--- src/rtl/display_value_convert.sv ---
// Value-to-digit converter: hex pass-through or double-dabble BCD, start/done.
// Build option DISP_SAT_EN: saturate digits on overflow instead of blanking.
module display_value_convert #(
  parameter int IN_WIDTH = 8,
  parameter int DIGITS   = 2
) (
  input  logic                  clk,
  input  logic                  rst_n,
  input  logic [IN_WIDTH-1:0]   value,
  input  logic                  hexMode,
  input  logic                  start,
  output logic                  busy,
  output logic                  done,
  output logic [4*DIGITS-1:0]   digits,
  output logic                  overflow
);

  localparam int DW = 4 * DIGITS;
  localparam int CW = $clog2(IN_WIDTH + 1);
  localparam int EW = (IN_WIDTH > DW) ? IN_WIDTH : DW;

  typedef enum logic [1:0] {
    IDLE  = 2'd0,
    HEX   = 2'd1,
    SHIFT = 2'd2
  } state_e;

  state_e              state_q, state_d;
  logic [IN_WIDTH-1:0] val_q, val_d;
  logic [DW-1:0]       scr_q, scr_d;
  logic                carry_q, carry_d;
  logic [CW-1:0]       cnt_q, cnt_d;
  logic [DW-1:0]       dig_q, dig_d;
  logic                ovf_q, ovf_d;
  logic                done_q, done_d;

  logic [DW-1:0]       adj;
  logic [DW-1:0]       shifted;
  logic [EW-1:0]       val_ext;
  logic                hex_ovf;
  logic                sh_ovf;
  logic                last;
  logic [DW-1:0]       sat_hex;
  logic [DW-1:0]       sat_dec;

`ifdef DISP_SAT_EN
  assign sat_hex = {DIGITS{4'hF}};
  assign sat_dec = {DIGITS{4'h9}};
`else
  assign sat_hex = '0;
  assign sat_dec = '0;
`endif

  always_ff @(posedge clk or negedge rst_n) begin
    if (!rst_n) begin
      state_q <= IDLE;
      val_q   <= '0;
      scr_q   <= '0;
      carry_q <= 1'b0;
      cnt_q   <= '0;
      dig_q   <= '0;
      ovf_q   <= 1'b0;
      done_q  <= 1'b0;
    end else begin
      state_q <= state_d;
      val_q   <= val_d;
      scr_q   <= scr_d;
      carry_q <= carry_d;
      cnt_q   <= cnt_d;
      dig_q   <= dig_d;
      ovf_q   <= ovf_d;
      done_q  <= done_d;
    end
  end

  assign last = (cnt_q == CW'(1));

  always_comb begin
    state_d = state_q;
    unique case (state_q)
      IDLE: begin
        if (start) begin
          state_d = hexMode ? HEX : SHIFT;
        end
      end
      HEX: state_d = IDLE;
      SHIFT: begin
        if (last) begin
          state_d = IDLE;
        end
      end
      default: state_d = IDLE;
    endcase
  end

  // add-3 correction per digit, then one shift step of {scratch, value}
  always_comb begin
    for (int i = 0; i < DIGITS; i++) begin
      if (scr_q[4*i +: 4] >= 4'd5) begin
        adj[4*i +: 4] = scr_q[4*i +: 4] + 4'd3;
      end else begin
        adj[4*i +: 4] = scr_q[4*i +: 4];
      end
    end
    shifted = {adj[DW-2:0], val_q[IN_WIDTH-1]};
    sh_ovf  = carry_q | adj[DW-1];
    val_ext = EW'(val_q);
    hex_ovf = |(val_ext >> DW);
  end

  always_comb begin
    val_d   = val_q;
    scr_d   = scr_q;
    carry_d = carry_q;
    cnt_d   = cnt_q;
    dig_d   = dig_q;
    ovf_d   = ovf_q;
    done_d  = 1'b0;
    unique case (state_q)
      IDLE: begin
        if (start) begin
          val_d   = value;
          scr_d   = '0;
          carry_d = 1'b0;
          cnt_d   = CW'(IN_WIDTH);
        end
      end
      HEX: begin
        dig_d  = hex_ovf ? sat_hex : val_ext[DW-1:0];
        ovf_d  = hex_ovf;
        done_d = 1'b1;
      end
      SHIFT: begin
        scr_d   = shifted;
        carry_d = sh_ovf;
        val_d   = val_q << 1;
        cnt_d   = cnt_q - CW'(1);
        if (last) begin
          dig_d  = sh_ovf ? sat_dec : shifted;
          ovf_d  = sh_ovf;
          done_d = 1'b1;
        end
      end
      default: ;
    endcase
  end

  always_comb begin
    busy     = (state_q != IDLE);
    done     = done_q;
    digits   = dig_q;
    overflow = ovf_q;
  end

endmodule

--- config.mk ---
export PLATFORM = ihp-sg13g2
export DESIGN_NAME = display_value_convert
export DESIGN_NICKNAME = d
export VERILOG_FILES = /design/src/rtl/display_value_convert.sv
export SDC_FILE = /design/constraint.sdc
export NUM_CORES = 1
export LEC_CHECK = 0
export BUFFER_PORTS_ARGS = -buffer_cell sg13g2_buf_2
export CELL_PAD_IN_SITES_DETAIL_PLACEMENT = 1
export CELL_PAD_IN_SITES_GLOBAL_PLACEMENT = 2
export CORE_ASPECT_RATIO = 1.5
export CORE_UTILIZATION = 30
export DETAILED_ROUTE_END_ITERATION = 10
export GPL_ROUTABILITY_DRIVEN = 0
export PLACE_DENSITY = 0.72
export SKIP_CTS_REPAIR_TIMING = 1
export SYNTH_ARGS = -nofsm -noshare
export SYNTH_HDL_FRONTEND = slang
export SYNTH_SLANG_ARGS = --single-unit
--- constraint.sdc ---
create_clock -name clk -period 1.2 [get_ports clk]
set_clock_uncertainty 0.15 [all_clocks]
set_input_delay 0.12 -clock clk [delete_from_list [all_inputs] [get_ports clk]]
set_output_delay 0.12 -clock clk [all_outputs]
set_load 0.01 [all_outputs]
# Yosys cells after proc, flatten, opt, wreduce, memory -nomap -nowiden
# Index checks and enable logic that the tools add are counted.
# totals
regBits	33
in_bits	12
# classes
add_sub_neg	3
n_reduce_logical	7
muxes	21
bitwise_logic	1
eq_ne	5
magnitude_cmp	2
# ops
cell	n
$pmux W8 S2	3
$mux W8	4
$mux W4	3
$add A4 B2 Y4 const B	2
$ge A4 B3 Y1 const B	2
$pmux W4 S2	1
$mux W2	3
$pmux W1 S2	3
$reduce_and A2 Y1	3
$reduce_bool A2 Y1	3
$eq A4 B1 Y1 const B	1
$ne A2 B2 Y1 const B	2
$pmux W2 S2	1
$sub A4 B1 Y4 const B	1
$mux W1	3
$eq A2 B1 Y1 const B	1
$eq A2 B2 Y1 const B	1
$logic_not A2 Y1	1
$or A1 B1 Y1	1

# Logic depth before layout (Yosys ltp)
# Gate-level depths: netlist (run 1).
# depth
ltp_word	6
ltp_mapped	6
mapped_depth_nobuf	5

# Worst setup path after synthesis (run 1)
# OpenSTA, ideal clock, no wires.
# synth_timing
path_kind	register to register
start	register scr_q[4]
end	register dig_q[0], in the netlist digits[0]
t_required_ns	0.921
path_stages_with_launch	5
setup_time_ns	0.129
period_less_slack_ns	1.082
arrival_ns	0.803
path_slack_ns	0.118
path_cell_list	dfrbpq_1 o21ai_1 xor2_1 nand4_1 a22oi_1
# synth_via
elab_chain_len	6
word_cells_on_any_way	7
# synth_rtl
element	line_no	text
from (decl)	30	logic [DW-1:0] scr_q, scr_d;
from (signal assigned)	67	scr_q <= scr_d;
$add A4 B2 Y4 or $ge A4 B3 Y1 (tied branches)	100, 99	
$mux W4 *	99	if (scr_q[4*i +: 4] >= 4'd5) begin
$or A1 B1 Y1 *	106	sh_ovf = carry_q | adj[DW-1];
$mux W8 *	139	dig_d = sh_ovf ? sat_dec : shifted;
$mux W8 *	138	if (last) begin
$pmux W8 S2 *	119	unique case (state_q)
to (signal assigned)	70	dig_q <= dig_d;
to (decl)	33	logic [DW-1:0] dig_q, dig_d;
# Mark *: on every way between the ends. The rest lies on a longest branch, timed or not. The select of a mux whose other input is x is not followed.
# A chain may end at the register's enable or synchronous reset.

# Final worst setup path (run 1)
# layout_timing
start	register state_q[1]
end	register dig_q[6], in the netlist digits[6]
# layout_via
elab_chain_len	3
word_cells_on_any_way	6
# layout_rtl
element	line_no	text
from (decl)	28	state_e state_q, state_d;
from (signal assigned)	65	state_q <= state_d;
$eq A2 B2 Y1 or $eq A2 B1 Y1 (tied branches)	119	
$ne A2 B2 Y1 (no line) or $reduce_bool A2 Y1 (tied branches)	-	
$reduce_and A2 Y1 (no line)	-	
# Parallel ways exist; a longest one is shown, timed or not.

==> out/metrics.yaml, run 1 <==
outcome: "finished, final reports clean"
cts.clk_slew.worst_paths_ns: 0.04
fin_ws_ns: 0.0745
routed-wl-metal4_um: 243
synth_top_area_share: 0.515
metal2_length_um: 4010
post-route-util: 0.368
ios: 23
start_kind: "flip-flop"
tns_ns: 0
p_sw_frac: 0.292
dp_slack_ns: 0.0215
grt_max_degree: 9
clk_path_buf_depth: 2
cts_sinks: 33
drc_errors: 0
clkPwrFrac: 0.125
track_usage: 0.0513
cts_root_buffer: "buf_4"
endpoint_kind: "flip-flop"
core_area_mm2: 0.0100
yosysTopAreaCell: "dfrbpq_1"
drive_gt1_frac: 0.196
synthesis.nets: 193
synth_xor_area_frac: 0.00925
path_max_fanout: 8
drv_slew: 0
maxCapViolations: 0
cellPowerDensity_mw_per_mm2: 1230
first_pass_iters: 4
rows: 32
vias: 1461
grt_pass1_wl_um: 10500
total_power_uw: 4530
timing.slew.headroom: 0.904
cp.required_ns: 1.15
portBuffers: 22
die_area_mm2: 0.0190
nNetsFinal: 247
avgRoutedWirePerCell_um: 27.0
numCtsBuffers: 9
seq_power_share: 0.529
critical_path_class: "reg -> reg"
tap_cells: 0
synth_seq_cells: 33
wl_um: 6480
p_leak_uw: 0.392
cts_tree: "built"
start_util: 0.313
synthSimpleGateAreaFrac: 0.166
cp.arrival_ns: 1.07
routed.top_layer: "Metal4"
drv_fanout: 0
cts_htree_levels: 3
tightest_slew_ns: 0.241
yosysMostFrequentCell: "dfrbpq_1"
antennaDiodeCount: 0
rsz0062_at_grt: "yes"
synth_ff_type: "dfrbpq_1"
antenna_found_initial: 0
grt_pass1_vias: 1553
hold_path_class: "in -> reg"
ys_types: 28
first_iter_violations: 92
post-dp-hpwl_um: 4940
die_w_um: 119
antenna_left: 0
synth_area_leaders: "dfrbpq_1, mux2_1, a22oi_1"
syn2layout_area_growth_pct: 17.6
netlist_instances: 181
synth_compound_area_frac: 0.144
yosysWarnings: 1
fin_crit_sh: 0.938
period_minus_slack_ns: 1.13
synth_mux_area_frac: 0.0925
die_height_um: 160
peakVddDrop_mv: 7.70
synth_comb_area_leader: "simple AND/OR/NAND/NOR gates"
synth_area_mm2: 0.00314
fmax_mhz: 889
insertion_delay_ns: 0.22
hold_viol: 0
via_per_inst: 6.09
synth_common_cells: "dfrbpq_1, a22oi_1, inv_1, o21ai_1, mux2_1"
syn_avg_cell_area_um2: 17.4
wl_metal3_um: 2230
p_int_uw: 3200
gr-total-overflow: 0
ys_seq_area_frac: 0.515
pwr-share-comb: 0.345
power_switching_uw: 1320
setup_viol: 0
-- final timing paths --
kind | start | to | slack (ns) | cells past startpoint
setup reg to reg | state_q[1]$_DFFE_PN0P_ | digits[6]$_DFFE_PN0P_ | 0.07 | 5
setup / recovery | state_q[1]$_DFFE_PN0P_ | digits[6]$_DFFE_PN0P_ | 0.07 | 5
hold reg to reg | state_q[0]$_DFFE_PN0P_ | state_q[1]$_DFFE_PN0P_ | 0.15 | 1
max in group asynchronous | rst_n | overflow$_DFFE_PN0P_ | 0.28 | 3
hold / removal | value[4] | val_ext[4]$_DFFE_PN0P_ | 0.03 | 3
min in group asynchronous | rst_n | scr_q[2]$_DFFE_PN0P_ | 0.32 | 2
-- cells in the final DEF (no fill, tap or decap), types with 3 or more instances in the layout --
master         synthesis  routed
a21oi_1                5       5
mux2_1                16      16
buf_2                  3      27
buf_1                  5      18
dlygate4sd3_1          0       4
a21o_1                 3       3
inv_1                 18      25
nand4_1                4       4
nand2_1               11      11
nand3_1                4       4
dfrbpq_1              33      31
nand2b_1               6       5
or2_1                  3       3
buf_4                  0      13
a22oi_1               19      19
nand3b_1               3       3
nor2_1                10      10
nor2b_1                4       4
o21ai_1               18      18
nor3_1                 5       4
-- worst max-delay path: stages, from the launching register on --
cell,delay [ns]
dfrbpq_1,0.23
nor2b_1,0.16
buf_2,0.16
and3_1,0.14
a22oi_1,0.07
a21oi_1,0.09
-- power groups by stage --
| stage | Clock [µW] | Sequential (µW) | Combinational (µW) |
|---|---|---|---|
| final | 568 | 2400 | 1560 |
| after global routing | 639 | 2450 | 1750 |
| after CTS | 590 | 2400 | 1540 |
| after detailed placement | 0 | 2410 | 1530 |
| after global placement | 0 | 2400 | 1520 |
| after floorplan | 0 | 2370 | 1050 |
-- through the flow --
step	std cells	area [µm²]	hold WS (ns)
after global placement	217	3420	0.128
after global routing	240	3690	0.00577
after floorplan	181	3140	0.0566
final	240	3690	0.0252
after CTS	233	3590	-0.103
after detailed placement	217	3420	0.145
-- layout make-up --
type,count,area (µm²)
Fill cell,733,6350
Sequential cell,33,1620
Multi-Input combinational cell,120,1310
Timing Repair Buffer,53,499
Clock buffer,9,131
Inverter,18,98.0
Clock inverter,7,38.1
-- cells by family after synthesis --
family	count (synthesis)
flip-flops	33
AND/OR/NAND/NOR	57
buffers and inverters	28
AO/OA/AOI/OAI	45
XOR/XNOR	2
multiplexers	16
-- sequential cells by signal, indices dropped and copies added (netlist names) --
name / count
cnt_q: 4
scr_q: 8
val_ext: 8
carry_q: 1
overflow: 1
state_q: 2
done: 1
digits: 8
-- metal layers --
layer,track usage,vias to the layer above
Metal3,0.0611,16
Metal1,-,774
Metal4,0,0
Metal5,0,-
Metal2,0.155,671
Power figures use the tool's default switching activity.
==> run 2: changes to the inputs <==
Settings changed: CELL_PAD_IN_SITES_DETAIL_PLACEMENT 1 to unset, CELL_PAD_IN_SITES_GLOBAL_PLACEMENT 2 to unset, PLACE_DENSITY 0.72 to 0.54, SKIP_LAST_GASP set to 1.
==> out/metrics.yaml, run 2 (synthesis gave the netlist of run 1 again) <==
cellPowerDensity_mw_per_mm2: 1230
avgRoutedWirePerCell_um: 25.4
period_minus_slack_ns: 1.12
worst_path_dominant_cell_family: "buffers and inverters"
nNetsFinal: 247
grt_busiest_layer: "Metal2"
tns_ns: 0
worstPathBufferInverterCount: 4
cts_tree: "built"
endpoint_kind: "flip-flop"
die_area_mm2: 0.0190
cts_sinks: 33
hold_viol: 0
grt_pass1_wl_um: 9730
clk_path_buf_depth: 2
path_cells: "dlygate4sd3_1 -> buf_2 -> or2_1 -> nand2_2 -> buf_2 -> a22oi_1 -> inv_1"
die_height_um: 160
use_metal4: 0
portBuffers: 22
total_power_uw: 4550
rows: 32
drc_errors: 0
critPathMaxStageDelay_ns: 0.34
cp.required_ns: 1.16
crit_top_cell: "buf_2"
p_leak_uw: 0.410
peakVddDrop_mv: 10.6
setup_viol: 0
maxCapViolations: 0
gr-total-overflow: 0
final_common_cell: "dfrbpq_1"
critical_path_class: "in -> reg"
layout_common_cells: "dfrbpq_1, buf_2, inv_1"
cts_htree_levels: 3
vias: 1519
path_max_fanout: 7
first_iter_violations: 79
ios: 23
hold_path_class: "in -> reg"
rsz0062_at_grt: "no"
syn2layout_area_growth_pct: 18.1
use_metal2: 0.136
timing.slew.headroom: 0.906
track_usage: 0.0478
grt_pass1_vias: 1531
tap_cells: 0
cp_slowest_cell: "dlygate4sd3_1"
grt_max_degree: 9
antenna_found_initial: 0
cp.arrival_ns: 1.08
insertion_delay_ns: 0.23
fmax_mhz: 889
first_pass_iters: 4
use_metal3: 0.0632
outcome: "finished, final reports clean"
drive_gt1_frac: 0.183
via_per_inst: 6.33
post-route-util: 0.369
die_w_um: 119
cts.clk_slew.worst_paths_ns: 0.04
start_util: 0.313
tightest_slew_ns: 0.235
start_kind: "input pin"
core_area_mm2: 0.0100
numCtsBuffers: 9
antenna_left: 0
drv_slew: 0
cts_root_buffer: "buf_4"
wl_um: 6100
drv_fanout: 0
antennaDiodeCount: 0
post-dp-hpwl_um: 4800
fin_crit_sh: 0.937
## run 2: changes by cell type in the layout (fill, tap and decap cells not counted), moves of 2 or more
cell | before | now
buf_4 | 13 | 10
buf_8 | 0 | 3
dfrbpq_1 | 31 | 33
dfrbpq_2 | 2 | 0
## run 2: metrics by stage
step	area (µm²)	setup slack (ns)	instances	hold WS [ns]
finish	3710	0.0753	240	0.0300
global route	3710	0.0126	240	0.0133
CTS	3610	0.0443	235	-0.100
detailed placement	3440	0.0627	219	0.141
global placement	3440	0.0938	219	0.141
floorplan	3140	0.118	181	0.0566
## run 2: worst register-to-register path, stage delays in order, from the launching register on
cell	delay (ns)
dfrbpq_1	0.22
nor2b_2	0.16
nand3_1	0.12
buf_1	0.15
a22oi_1	0.11
a22oi_1	0.07
## run 2: cell type report
cell class	instances	area, µm²
clock buffers	9	131
fillers	663	6340
repair buffers	53	524
flip-flops and latches	33	1620
clock inverters	7	38.1
inverters	18	98.0
multi-input cells	120	1300
## run 2: path summary, 6_finish.rpt
kind,start,cells past startpoint,endpoint,slack (ns)
setup / recovery,start,7,scr_q[4]$_DFFE_PN0P_,0.08
hold / removal,value[6],3,val_ext[6]$_DFFE_PN0P_,0.03
setup reg to reg,state_q[1]$_DFFE_PN0P_,5,digits[2]$_DFFE_PN0P_,0.09
hold reg to reg,digits[3]$_DFFE_PN0P_,2,digits[3]$_DFFE_PN0P_,0.15
max in group asynchronous,rst_n,3,done$_DFF_PN0_,0.23
min in group asynchronous,rst_n,2,val_ext[5]$_DFFE_PN0P_,0.36
## run 2: metal layers
metal / vias to the layer above / wire (µm) / part of all wire
Metal2: 716 / 3630 / 0.60
Metal1: 777 / - / -
Metal4: 2 / 89 / 0.015
Metal5: - / 6 / 0.00098
Metal3: 24 / 2370 / 0.39
## run 2: where the power goes
part	internal, µW	total [µW]	switching (µW)
Clock	292	568	276
Combinational	811	1590	784
Sequential	2130	2390	254
